$ cat config.mk
export PLATFORM = asap7
export DESIGN_NAME = hazard_controller
export DESIGN_NICKNAME = d
export VERILOG_FILES = /design/src/rtl/hazard_controller.sv
export SDC_FILE = /design/constraint.sdc
export NUM_CORES = 1
export LEC_CHECK = 0
export BUFFER_PORTS_ARGS = -buffer_cell BUFx3_ASAP7_75t_R
export CORE_MARGIN = 2
export CORE_UTILIZATION = 35
export CORNER = TC
export CTS_CLUSTER_SIZE = 28
export DETAILED_ROUTE_END_ITERATION = 10
export GPL_ROUTABILITY_DRIVEN = 0
export GPL_TIMING_DRIVEN = 0
export PLACE_DENSITY = 0.62
export SLEW_MARGIN = 0
export SYNTH_ARGS = -nofsm -noshare
export SYNTH_HDL_FRONTEND = slang
export SYNTH_SLANG_ARGS = --single-unit
$ cat constraint.sdc
# times in ps, capacitances in fF
create_clock -name clk -period 395 [get_ports clk]
set_input_delay 39.5 -clock clk [delete_from_list [all_inputs] [get_ports clk]]
set_output_delay 39.5 -clock clk [all_outputs]
set_load 2 [all_outputs]
$ cat src/rtl/hazard_controller.sv
// -----------------------------------------------------------------------------
// hazard_controller
//   Hazard sequencer for the 5-stage 16-bit pipeline. It detects load-use and
//   branch-operand hazards in decode, stalls the front end (PC hold,
//   FetchDecode hold, Decode/Execute bubble) and flushes FetchDecode on a
//   taken branch. It also produces the execute-stage ALU forwarding selects
//   and keeps saturating stall/flush counters for performance debug.
//
// Ports
//   clk                        system clock, rising edge
//   reset                      asynchronous active-low reset
//   dec_valid                  decode stage holds a real instruction
//   dec_rs1/dec_rs2            decode source registers
//   dec_uses_rs1/dec_uses_rs2  decode instruction reads that source
//   dec_is_branch              decode instruction is a conditional branch
//   branch_taken               decode comparator result
//   ex_rs1/ex_rs2/ex_rd        execute source/destination registers
//   ex_we/ex_is_load           execute write-enable / load flag
//   mem_rd/mem_we/mem_is_load  memory-stage destination, write-enable, load
//   wb_rd/wb_we                writeback destination and write-enable
//   halt_req                   freeze the front end
//   pc_hold/fd_hold            PC / FetchDecode register keep their value
//   fd_flush                   FetchDecode loads a nop
//   de_bubble                  zero control signals into Decode/Execute
//   pc_sel                     1 = branch target, 0 = PC+1
//   fwd_a/fwd_b                00 regfile, 01 memory ALU result, 10 wb data
//   halted                     FSM is in HALT
//   stall_count/flush_count    saturating performance counters
// -----------------------------------------------------------------------------
module hazard_controller #(
  parameter int REG_W             = 4,
  parameter int LOAD_STALL_CYCLES = 1,
  parameter int CNT_W             = 16
) (
  input  logic             clk,
  input  logic             reset,
  input  logic             dec_valid,
  input  logic [REG_W-1:0] dec_rs1,
  input  logic [REG_W-1:0] dec_rs2,
  input  logic             dec_uses_rs1,
  input  logic             dec_uses_rs2,
  input  logic             dec_is_branch,
  input  logic             branch_taken,
  input  logic [REG_W-1:0] ex_rs1,
  input  logic [REG_W-1:0] ex_rs2,
  input  logic [REG_W-1:0] ex_rd,
  input  logic             ex_we,
  input  logic             ex_is_load,
  input  logic [REG_W-1:0] mem_rd,
  input  logic             mem_we,
  input  logic             mem_is_load,
  input  logic [REG_W-1:0] wb_rd,
  input  logic             wb_we,
  input  logic             halt_req,
  output logic             pc_hold,
  output logic             fd_hold,
  output logic             fd_flush,
  output logic             de_bubble,
  output logic             pc_sel,
  output logic [1:0]       fwd_a,
  output logic [1:0]       fwd_b,
  output logic             halted,
  output logic [CNT_W-1:0] stall_count,
  output logic [CNT_W-1:0] flush_count
);

  typedef enum logic [1:0] {
    RUN        = 2'd0,
    LOAD_STALL = 2'd1,
    HALT       = 2'd2
  } state_t;

  // Remaining stall cycles after the first one, which is spent in RUN.
  localparam logic [3:0] LS_INIT = 4'(LOAD_STALL_CYCLES - 1);

  state_t           r_state;
  state_t           w_state_next;
  logic [3:0]       r_cnt;
  logic [3:0]       w_cnt_next;
  logic [CNT_W-1:0] r_stall_count;
  logic [CNT_W-1:0] r_flush_count;

  logic             w_match_ex;
  logic             w_match_mem;
  logic             w_load_use;
  logic             w_br_dep;
  logic             w_br_taken;
  logic             w_hold;
  logic             w_flush;
  logic [1:0]       w_fwd_a;
  logic [1:0]       w_fwd_b;

  // Decode source-register matches against the execute and memory
  // destinations; dec_valid gates every detection so bubbles never stall.
  assign w_match_ex  = dec_valid &
                       ((dec_uses_rs1 & (dec_rs1 == ex_rd)) |
                        (dec_uses_rs2 & (dec_rs2 == ex_rd)));
  assign w_match_mem = dec_valid &
                       ((dec_uses_rs1 & (dec_rs1 == mem_rd)) |
                        (dec_uses_rs2 & (dec_rs2 == mem_rd)));

  assign w_load_use = ex_is_load & ex_we & w_match_ex;

  // The branch comparator sits in decode, so it needs operands that cannot
  // be forwarded in time: any execute result or a load still in memory.
  assign w_br_dep   = dec_valid & dec_is_branch &
                      ((ex_we & w_match_ex) |
                       (mem_is_load & mem_we & w_match_mem));
  assign w_br_taken = dec_valid & dec_is_branch & branch_taken;

  // Next-state and front-end control. Control is decided in the same cycle
  // the hazard is seen, so it is a Mealy function of state and detection.
  // A flush is only ever produced when no hold is active.
  always_comb begin
    w_state_next = r_state;
    w_cnt_next   = r_cnt;
    w_hold       = 1'b0;
    w_flush      = 1'b0;
    case (r_state)
      RUN: begin
        if (halt_req) begin
          w_hold       = 1'b1;
          w_state_next = HALT;
        end else if (w_load_use) begin
          w_hold = 1'b1;
          if (LOAD_STALL_CYCLES > 1) begin
            w_cnt_next   = LS_INIT;
            w_state_next = LOAD_STALL;
          end
        end else if (w_br_dep) begin
          w_hold = 1'b1;
        end else if (w_br_taken) begin
          w_flush = 1'b1;
        end
      end
      LOAD_STALL: begin
        w_hold = 1'b1;
        if (halt_req) begin
          w_cnt_next   = 4'd0;
          w_state_next = HALT;
        end else begin
          w_cnt_next = r_cnt - 4'd1;
          if (r_cnt <= 4'd1) begin
            w_state_next = RUN;
          end
        end
      end
      HALT: begin
        w_hold = 1'b1;
        if (!halt_req) begin
          w_state_next = RUN;
        end
      end
      default: begin
        w_state_next = RUN;
        w_cnt_next   = 4'd0;
      end
    endcase
  end

  // Forwarding for the execute stage. A load in memory has no ALU result
  // to forward yet, so only non-load memory-stage writers qualify.
  always_comb begin
    w_fwd_a = 2'b00;
    w_fwd_b = 2'b00;
    if (mem_we & ~mem_is_load & (mem_rd == ex_rs1)) begin
      w_fwd_a = 2'b01;
    end else if (wb_we & (wb_rd == ex_rs1)) begin
      w_fwd_a = 2'b10;
    end
    if (mem_we & ~mem_is_load & (mem_rd == ex_rs2)) begin
      w_fwd_b = 2'b01;
    end else if (wb_we & (wb_rd == ex_rs2)) begin
      w_fwd_b = 2'b10;
    end
  end

  // State, stall counter and saturating performance counters. Stalls spent
  // in HALT are not hazard stalls and are excluded from stall_count.
  always_ff @(posedge clk or negedge reset) begin
    if (!reset) begin
      r_state       <= RUN;
      r_cnt         <= 4'd0;
      r_stall_count <= '0;
      r_flush_count <= '0;
    end else begin
      r_state <= w_state_next;
      r_cnt   <= w_cnt_next;
      if (w_hold && (r_state != HALT) && (r_stall_count != {CNT_W{1'b1}})) begin
        r_stall_count <= r_stall_count + CNT_W'(1);
      end
      if (w_flush && (r_flush_count != {CNT_W{1'b1}})) begin
        r_flush_count <= r_flush_count + CNT_W'(1);
      end
    end
  end

  // Outputs are gated by the reset pin so an asserted reset drops them
  // immediately, even mid-stall, without waiting for a clock edge.
  assign pc_hold     = reset & w_hold;
  assign fd_hold     = reset & w_hold;
  assign de_bubble   = reset & w_hold;
  assign fd_flush    = reset & w_flush;
  assign pc_sel      = reset & w_flush;
  assign halted      = reset & (r_state == HALT);
  assign fwd_a       = reset ? w_fwd_a : 2'b00;
  assign fwd_b       = reset ? w_fwd_b : 2'b00;
  assign stall_count = r_stall_count;
  assign flush_count = r_flush_count;

endmodule
Word-level counts from Yosys, hierarchy flattened
Index checks and enable logic that the tools add are counted.

operators by class
  add/subtract/negate cells = 3
  bitwise gates (word level) = 26
  equality and inequality tests = 16
  reduce and logical (&&, ||, !) cells = 7
  muxes and demuxes = 22
  magnitude comparators = 1

operators with widths
  kind                                                            count
  adder 16 x 1 -> 16 bit, second input constant                   2
  equality test 4 bit                                             8
  inequality test 16 bit, second input constant                   2
  AND 1 bit                                                       22
  two-way mux 2 bit                                               10
  two-way mux 1 bit                                               8
  one-hot mux 4 bit (2 select lines)                              1
  inequality test 2 bit, second input constant                    3
  one-hot mux 2 bit (3 select lines)                              1
  less-or-equal comparator 4 x 1 -> 1 bit, second input constant  1
  two-way mux 4 bit                                               1
  OR reduction 2 bit                                              2
  subtractor 4 x 1 -> 4 bit, second input constant                1
  logical AND 1 bit                                               3
  inequality test 3 bit, second input constant                    1
  bitwise OR 1 bit                                                3
  AND reduction 3 bit                                             1
  equality test 2 x 1 -> 1 bit, second input constant             1
  equality test 2 bit, second input constant                      1
  zero test 2 bit                                                 1
  one-hot mux 1 bit (2 select lines)                              1
  NOT 1 bit                                                       1

word-level totals
  bits in registers = 38
  bits of input ports = 41
  output and inout port bits = 42

Logic depth before layout (Yosys ltp)
Gate-level depths: netlist of the first run.

  depth after elaboration = 13
  depth in mapped cells = 8

Worst setup path before layout of the first run
Ideal clock, no wire load.

  path type = register to register
  start point = register r_stall_count[0], in the netlist stall_count[0]
  end point = register r_stall_count[6], in the netlist stall_count[6]
  buffers on the path = 1
  library setup time = 28.6 ps
  stages on the path, launching flop included = 8
  required time = 366.4 ps
  period minus slack after synthesis = 325.1 ps
  arrival time = 296.4 ps
  setup slack = 69.9 ps
  path through = DFFASRHQNx1 -> OR4x1 -> OR5x1 -> OR4x1 -> OA211x2 -> BUFx6f -> AND3x2 -> XNOR2x1

on the way
  word-level cells in the longest chain between the ends = 2
  elaborated cells between the ends (all ways) = 3
  classes of those cells = add/sub (1); eq/ne (1); reduce/logical (1)

RTL lines
  what                                                            RTL line  RTL
  from (decl)                                                     80        logic [CNT_W-1:0] r_stall_count;
  from (signal assigned)                                          190       r_stall_count <= r_stall_count + CNT_W'(1);
  branches (longest 2 deep; another with adder 16 x 1 -> 16 bit)  n/a

Parallel ways; which one is timed is not known.
A chain may end at the register's enable or synchronous reset.

Worst setup path after layout of the first run
  start point = register r_flush_count[2], in the netlist flush_count[2]
  end point = register r_flush_count[13], in the netlist flush_count[13]

on the way
  word-level cells in the longest chain between the ends = 2
  elaborated cells between the ends (all ways) = 3
  classes of those cells = add/sub (1); eq/ne (1); reduce/logical (1)

RTL lines
  what                                                            RTL line  RTL
  from (decl)                                                     81        logic [CNT_W-1:0] r_flush_count;
  from (signal assigned)                                          193       r_flush_count <= r_flush_count + CNT_W'(1);
  branches (longest 2 deep; another with adder 16 x 1 -> 16 bit)  n/a

Parallel ways; which one is timed is not known.

==> flow_summary.json, run 1 <==
{
  "total_leakage_power_nw": 37.1,
  "grt_setup_unrepaired": "no",
  "ant_nets": 0,
  "clockBufferDepth": 2,
  "grt.total_usage_pct": 4.83,
  "cp_max_fo": 10,
  "power.density_nw_per_um2": 8180,
  "seq_area_um2": 12.5,
  "crit_type": "reg2reg",
  "hold_class": "in2async",
  "cp.required_ps": 430,
  "drive_gt1_share_pct": 48.0,
  "seq_area_frac_synth_pct": 37.9,
  "clkSinkCount": 33,
  "startpoint_type": "register",
  "fin_skew_ps": 5.26,
  "nets": 388,
  "dieArea_um2": 188,
  "core-area_um2": 90.8,
  "syn-cell-area_um2": 33.0,
  "max_cap_viol_count": 0,
  "setup_viol": 0,
  "hpwl_um": 646,
  "finish.instance_area_um2": 44.5,
  "worst_pin_slew_ps": 119,
  "yosysWarnings": 1,
  "fin_crit_ps": 345,
  "power.total_w": 0.000364,
  "ctsHoldBuffers": 1,
  "vias_per_cell": 5.70,
  "htreeDepth": 2,
  "vias": 2383,
  "drv_slew": 0,
  "hold_viol_final": 0,
  "port_buffers": 82,
  "fp.dieW_um": 13.7,
  "place_area_um2": 43.7,
  "ir_drop_uv": 1840,
  "cts_root_buffer": "BUFx2",
  "first_global_vias": 2400,
  "drt-wirelength-per-cell_um": 1.77,
  "cts_tree": "built",
  "grt_pass1_wl_mm": 1.20,
  "post-route-period-util_pct": 87.4,
  "clk_latency_ps": 51,
  "cts.repair.resized": 0,
  "cts_inserted_buffers": 5,
  "syn_area_per_cell_um2": 0.147,
  "multi_input_area_um2": 18.3,
  "crit_arrival_ps": 380,
  "fin_hold_ws_ps": 8.87,
  "initial_core_util_pct": 36.4,
  "synth_seq_cells": 33,
  "clk_pin_slew_worst_paths_ps": 32,
  "max_freq_ghz": 2.90,
  "io_pins": 83,
  "status": "complete, no violations",
  "die_y_um": 13.7,
  "num_antenna_cells": 0,
  "drt-total-wl_um": 739,
  "drc": 0,
  "drtIter0Drc": 94,
  "areaGrowthSynthToFinish_pct": 34.6,
  "slew_headroom_pct": 62.8,
  "ys_types": 30,
  "dr.pass1.iters": 3,
  "synthCells": 224,
  "grt_max_degree": 40,
  "cp-end-kind": "register",
  "nFillCells": 503,
  "grt_remaining_overflow": 0,
  "placementRows": 35,
  "fin_tns_setup_ps": 0,
  "post_cts.repair.setup_buffers": 0
}
per-layer routing:
layer	part of all wire, %	wire length [um]	vias up	GRT usage, %
M1	-	-	938	-
M2	34	254	1263	8.65
M3	46	343	135	9.49
M4	15	111	45	3.87
M5	3.9	29	2	1.73
M6	0	0	0	0
M7	0	0	-	0
power by group:
group	switching, W	internal (W)	leakage (nW)
Sequential	0.0000268	0.000120	5.90
Clock	0.0000334	0.0000248	0.725
Combinational	0.0000739	0.0000850	30.5
Total	0.000134	0.000230	37.1
final timing paths:
kind | start | to | slack [ps] | depth (start not counted)
worst max register to register | flush_count[2] | flush_count[13] | 50 | 8
min in group clk | halt_req | r_state[1] | 22 | 3
worst min register to register | stall_count[3] | stall_count[3] | 61 | 1
max in group asynchronous | reset | flush_count[14] | 347 | 2
worst max-delay path | flush_count[2] | flush_count[13] | 50 | 8
worst min-delay path | reset | stall_count[7] | 9 | 2
stage by stage:
step	std cells	setup slack (ps)	utilization (%)
after floorplan	256	69.9	-
after global placement	408	54.0	48.1
after detailed placement	408	53.1	48.1
after CTS	417	48.9	48.9
after global routing	418	34.5	49.0
final	418	49.8	49.0
Yosys cell counts, drive strengths merged:
cell type / count / area share, %
XNOR2: 45 / 22
INV: 37 / 4.9
DFFASRHQN: 33 / 38
AND4: 14 / 4.7
AND3: 12 / 3.3
NOR2: 11 / 2.9
OR4: 10 / 3.1
AND2: 8 / 2.3
XOR2: 8 / 3.9
AOI21: 7 / 2.5
BUF: 6 / 1.8
NAND2: 5 / 1.3
OR3: 5 / 1.3
OR5: 5 / 1.8
AND5: 3 / 1.1
AO21: 3 / 0.79
OAI21: 3 / 1.1
OA21: 2 / 0.62
OR2: 2 / 0.53
AO22: 1 / 0.44
NOR3: 1 / 0.49
OA211: 1 / 0.35
OA31: 1 / 0.66
TIEHI: 1 / 0.13
sequential cells by signal (all words and copies together), names as in the netlist:
register,cells
flush_count,16
r_state,1
stall_count,16
logic make-up after synthesis:
logic type	share of synthesized area, %
AND/OR/NAND/NOR	22.7
XOR/XNOR	26.2
buffers and inverters	6.71
flip-flops	37.9
AO/OA/AOI/OAI	6.40
other	0.132
area by class of cell:
type                            instances  area share (%)
Tap cell                               70            4.59
Tie cell                               33            3.24
Inverter                               37            3.67
Buffer                                  6            1.31
Sequential cell                        33            28.1
Multi-Input combinational cell        147            41.1
Clock buffer                            7            1.38
Clock inverter                          1           0.164
Timing Repair Buffer                   84            16.5
placed cells by master, fill, tap and decap left out, types with 7 or more instances in the layout:
cell type and instances:
BUFx3 82, INVx1 36, XNOR2x2 35, DFFASRHQNx1 33, TIEHIx1 33, BUFx2 12, NOR2x1 11, AND3x1 10
XNOR2x1 10, OR4x1 10, AND4x2 8, XOR2x2 8, AND2x2 7, AOI21x1 7
critical path: stages, from the launching register on:
cell and delay, ps:
DFFASRHQNx1 76, OR5x1 67, OR4x1 51, NOR2x1 19, AOI21x1 15, NAND2x1 24, BUFx6f 28, OR3x1 23
XNOR2x2 25
(Power assumes the default switching activity.)
==> run 2: changes to the inputs <==
Settings changed: ABC_AREA set to 1, PLACE_DENSITY 0.62 to 0.6.
==> flow_summary.json, run 2 <==
{
  "status": "complete, no violations",
  "areaGrowthSynthToFinish_pct": 25.3,
  "finish.instance_area_um2": 60.9,
  "m2Wirelength_um": 336,
  "drt-wirelength-per-cell_um": 1.76,
  "clockBufferDepth": 2,
  "crit_type": "reg2out",
  "slew_headroom_pct": 62.5,
  "yosys-top-cells-count": "INVx1 (45), XOR2x2 (40), DFFASRHQNx1 (33)",
  "grt_setup_unrepaired": "no",
  "fp.dieW_um": 15.8,
  "ir_drop_uv": 2660,
  "hpwl_um": 806,
  "power.total_w": 0.000531,
  "wl_m4_um": 129,
  "drtIter0Drc": 15,
  "initial_core_util_pct": 35.7,
  "yosysWarnings": 1,
  "nFillCells": 696,
  "reg2reg_slack_ps": 48,
  "drt-total-wl_um": 953,
  "drc": 0,
  "core-area_um2": 136,
  "final_common_cell": "BUFx3",
  "path_common_cell": "NOR2x1",
  "slowest_stage": "DFFASRHQNx1",
  "grt.total_usage_pct": 4.87,
  "nets": 494,
  "synthCells": 329,
  "drv_slew": 0,
  "fin_hold_ws_ps": 11.1,
  "max_freq_ghz": 2.85,
  "placementRows": 43,
  "io_pins": 83,
  "worst_pin_slew_ps": 120,
  "grt_remaining_overflow": 0,
  "cp_max_fo": 10,
  "power.density_nw_per_um2": 8720,
  "synthFlopType": "DFFASRHQNx1",
  "yosys.area.top_type_share_pct": 25.7,
  "syn-cell-area_um2": 48.6,
  "cts_inserted_buffers": 5,
  "layout_common_cells": "BUFx3 (85), INVx1 (45), XOR2x2 (40)",
  "ys_async_sr_fraction_pct": 100,
  "syn_area_per_cell_um2": 0.148,
  "ant_nets": 0,
  "ys_types": 32,
  "total_leakage_power_nw": 46.3,
  "synth_seq_cells": 33,
  "place_area_um2": 59.7,
  "synth_top_area_cell": "DFFASRHQNx1",
  "synth.most_common_cell": "INVx1",
  "cpPeakStageDelay_ps": 75,
  "fin_crit_ps": 350,
  "startpoint_type": "register",
  "cts_root_buffer": "BUFx4",
  "drive_gt1_share_pct": 46.0,
  "wl_m3_um": 454,
  "die_y_um": 15.8,
  "clk_pin_slew_worst_paths_ps": 23,
  "cp-end-kind": "output pin",
  "cts_tree": "built",
  "dieArea_um2": 249,
  "seq_area_frac_synth_pct": 25.7,
  "cts.repair.resized": 0,
  "hold_viol_final": 0,
  "worstPathCellList": "INVx1 -> NOR2x1 -> NAND3x2 -> BUFx6f -> NOR2x1 -> BUFx2 -> BUFx3",
  "num_antenna_cells": 0,
  "max_cap_viol_count": 0,
  "htreeDepth": 2,
  "grt_pass1_wl_mm": 1.56,
  "fin_util_pct": 44.8,
  "crit_arrival_ps": 311,
  "fin_skew_ps": 3.26,
  "vias_per_cell": 5.60,
  "cp.required_ps": 356,
  "fin_tns_setup_ps": 0,
  "port_buffers": 82,
  "dr.pass1.iters": 2,
  "vias": 3023,
  "grt_max_degree": 38,
  "post-route-period-util_pct": 88.7,
  "clkSinkCount": 33,
  "clk_latency_ps": 56,
  "synth_area_leaders": "DFFASRHQNx1 (26%), XOR2x2 (13%), NOR3x2 (8.4%), OAI21x1 (6.2%), NOR2x1 (5.8%)",
  "first_global_vias": 3126,
  "setup_viol": 0,
  "hold_class": "in2async"
}
run 2: changes by cell type after synthesis, sizes merged, moves of 9 or more:
cell / before / now
NAND2: 5 / 21
NOR3: 1 / 21
AOI21: 7 / 22
NOR2: 11 / 42
OR4: 10 / 0
XOR2: 8 / 40
NAND3: 0 / 18
INV: 37 / 54
AND4: 14 / 2
XNOR2: 45 / 15
OAI21: 3 / 26
AND3: 12 / 3
run 2: routing by layer:
| layer | GRT usage (%) | share of wire, % |
|---|---|---|
| M7 | 0 | 0 |
| M6 | 0 | 0 |
| M5 | 1.49 | 3.4 |
| M4 | 3.67 | 14 |
| M3 | 9.52 | 48 |
| M2 | 9.30 | 35 |
run 2: final timing paths:
path	from	to	depth (start not counted)
worst max-delay path	r_state[1]	pc_sel	7
worst min-delay path	reset	stall_count[12]	2
worst max register to register	flush_count[1]	flush_count[9]	9
worst min register to register	stall_count[7]	stall_count[7]	1
max in group asynchronous	reset	flush_count[5]	2
min in group clk	halt_req	r_state[1]	3
run 2: kinds of logic after synthesis:
family          count (synthesis)  share of synthesized area (%)
other cells                     1                         0.0900
compound gates                 56                           13.0
flops                          33                           25.7
xor+xnor                       55                           18.2
simple gates                  116                           33.7
buf+inv                        68                           9.27
run 2: area by class of cell:
class	instances	area (um^2)	area share [%]
timing repair buffer	85	7.41	12.2
sequential	33	12.5	20.5
multi-input combinational	227	31.6	51.8
buffer	14	1.72	2.82
tap	86	2.51	4.12
tie	33	1.44	2.37
clock buffer	8	0.991	1.63
inverter	54	2.78	4.57
run 2: where the power goes:
group,switching [W],internal [W]
clock network,0.0000361,0.0000465
logic,0.000148,0.000143
registers,0.0000349,0.000123
run 2: metrics by stage:
step | setup slack, ps | instances
3_5_place_dp | 40.9 | 529
4_1_cts | 10.6 | 539
5_1_grt | 28.9 | 540
2_1_floorplan | 71.6 | 361
6_report | 44.6 | 540
3_3_place_gp | 43.2 | 529
run 2: worst max-delay path: cells and delay by family (launching register included):
| kind | cells | cell delay, ps |
|---|---|---|
| buf+inv | 4 | 102 |
| simple gates | 3 | 77 |
| flops | 1 | 75 |
run 2: repair_timing:
item	CTS	global route
setup buffers	0	1
hold buffers	2	0
hold endpoints to repair	10	0
setup endpoints to repair	0	1
==> run 3: changes to the inputs <==
Settings changed: CORE_UTILIZATION 35 to 56, PLACE_DENSITY 0.6 to 0.86.
==> flow_summary.json, run 3 (synthesized netlist as in run 2, its figures left out) <==
{
  "initial_core_util_pct": 59.1,
  "power.density_nw_per_um2": 8660,
  "cts_tree": "built",
  "nets": 493,
  "dp_slack_ps": 44.4,
  "clkPwrFrac_pct": 13.8,
  "fin_ws_ps": 18.8,
  "max_freq_ghz": 2.66,
  "cp.required_ps": 356,
  "status": "complete, no violations",
  "p_sw_share_pct": 42.2,
  "crit_type": "reg2out",
  "areaGrowthSynthToFinish_pct": 23.7,
  "combPwrFrac_pct": 55.8,
  "ant_nets": 0,
  "hpwl_um": 772,
  "total_leakage_power_nw": 45.9,
  "hold_class": "in2async",
  "grt.total_usage_pct": 6.34,
  "placementRows": 33,
  "max_cap_viol_count": 0,
  "clockBufferDepth": 2,
  "htreeDepth": 2,
  "place_area_um2": 59.1,
  "cts_root_buffer": "BUFx2",
  "grt_setup_unrepaired": "no",
  "hold_viol_final": 0,
  "drc": 0,
  "first_global_vias": 3091,
  "vias_per_cell": 5.81,
  "die_y_um": 13.3,
  "ir_drop_uv": 2820,
  "finish.instance_area_um2": 60.1,
  "setup_viol": 0,
  "cp_max_fo": 10,
  "nFillCells": 430,
  "clk_latency_ps": 53,
  "core-area_um2": 82.3,
  "cts_inserted_buffers": 5,
  "grt_max_degree": 38,
  "fin_util_pct": 73.1,
  "p_int_w": 0.000301,
  "reg2reg_slack_ps": 42,
  "post-route-period-util_pct": 95.2,
  "fp.dieW_um": 13.3,
  "drv_slew": 0,
  "seq_area_um2": 12.5,
  "dr.pass1.iters": 3,
  "drt-wirelength-per-cell_um": 1.72,
  "grt_pass1_wl_mm": 1.49,
  "drtIter0Drc": 65,
  "clk_pin_slew_worst_paths_ps": 36,
  "io_pins": 83,
  "pwr-share-seq_pct": 30.4,
  "slew_headroom_pct": 62.8,
  "fin_skew_ps": 5.57,
  "drt-total-wl_um": 893,
  "crit_arrival_ps": 337,
  "worst_pin_slew_ps": 119,
  "grt_remaining_overflow": 0,
  "power_switching_w": 0.000220,
  "fin_crit_ps": 376,
  "fin_tns_setup_ps": 0,
  "vias": 3016,
  "drive_gt1_share_pct": 45.9,
  "final_common_cell": "BUFx3",
  "num_antenna_cells": 0,
  "startpoint_type": "register",
  "clkSinkCount": 33,
  "dieArea_um2": 177,
  "port_buffers": 82,
  "layout_common_cells": "BUFx3 (84), INVx1 (45), XOR2x2 (40)",
  "multi_input_area_um2": 31.6,
  "cp-end-kind": "output pin"
}
[run 3: cell count changes in the layout (fill, tap and decap cells not counted)]
cell | previous run | this run
BUFx3 | 85 | 84
BUFx4 | 5 | 0
BUFx2 | 9 | 13
INVx4 | 1 | 2
[run 3: power groups by stage]
stage / logic, W / registers (W) / clock network (W)
2_1_floorplan: 0.000222 / 0.000158 / 0
4_1_cts: 0.000294 / 0.000158 / 0.0000727
3_3_place_gp: 0.000290 / 0.000161 / 0
3_5_place_dp: 0.000294 / 0.000162 / 0
5_1_grt: 0.000305 / 0.000161 / 0.0000757
6_report: 0.000291 / 0.000158 / 0.0000717
[run 3: worst paths after layout]
path / startpoint / to / depth (start not counted)
worst max register to register: flush_count[1] / flush_count[12] / 9
worst min register to register: stall_count[7] / stall_count[7] / 1
min in group clk: halt_req / r_state[1] / 3
worst max-delay path: r_state[1] / pc_sel / 7
max in group asynchronous: reset / flush_count[8] / 2
worst min-delay path: reset / stall_count[3] / 2
[run 3: metrics by stage]
step | hold slack [ps] | total power, W | cells
finish | 6.70 | 0.000521 | 519
global route | 7.31 | 0.000542 | 519
CTS | 0.699 | 0.000525 | 518
detailed placement | 59.2 | 0.000455 | 509
global placement | 56.6 | 0.000451 | 509
floorplan | 18.3 | 0.000380 | 361
[run 3: cell type report]
type / count / share of cell area [%]
buffer: 14 / 2.86
tie: 33 / 2.40
timing repair buffer: 84 / 12.2
inverter: 54 / 4.63
tap: 66 / 3.20
sequential: 33 / 20.8
multi-input combinational: 227 / 52.5
clock inverter: 1 / 0.146
clock buffer: 7 / 1.29
[run 3: timing repair]
item | CTS | global route
endpoints found under the setup margin | 0 | 0
setup buffers | 0 | 0
resized for setup | 0 | 0
hold endpoints to repair | 23 | 1
hold buffers | 1 | 1
[run 3: layer usage]
layer  GRT usage, %  wire, um  up-vias
M1                -         -     1227
M2             11.6       304     1613
M4             4.57       125       36
M5             1.79        31        0
M6                0         0        0
M3             13.1       432      140
M7                0         0        -
[run 3: critical path, cell delays in order (launching register included)]
cell and delay (ps):
DFFASRHQNx1 78, INVx1 26, NOR2x1 29, NAND3x2 44, BUFx6f 42, NOR2x1 21, BUFx2 24, BUFx3 19
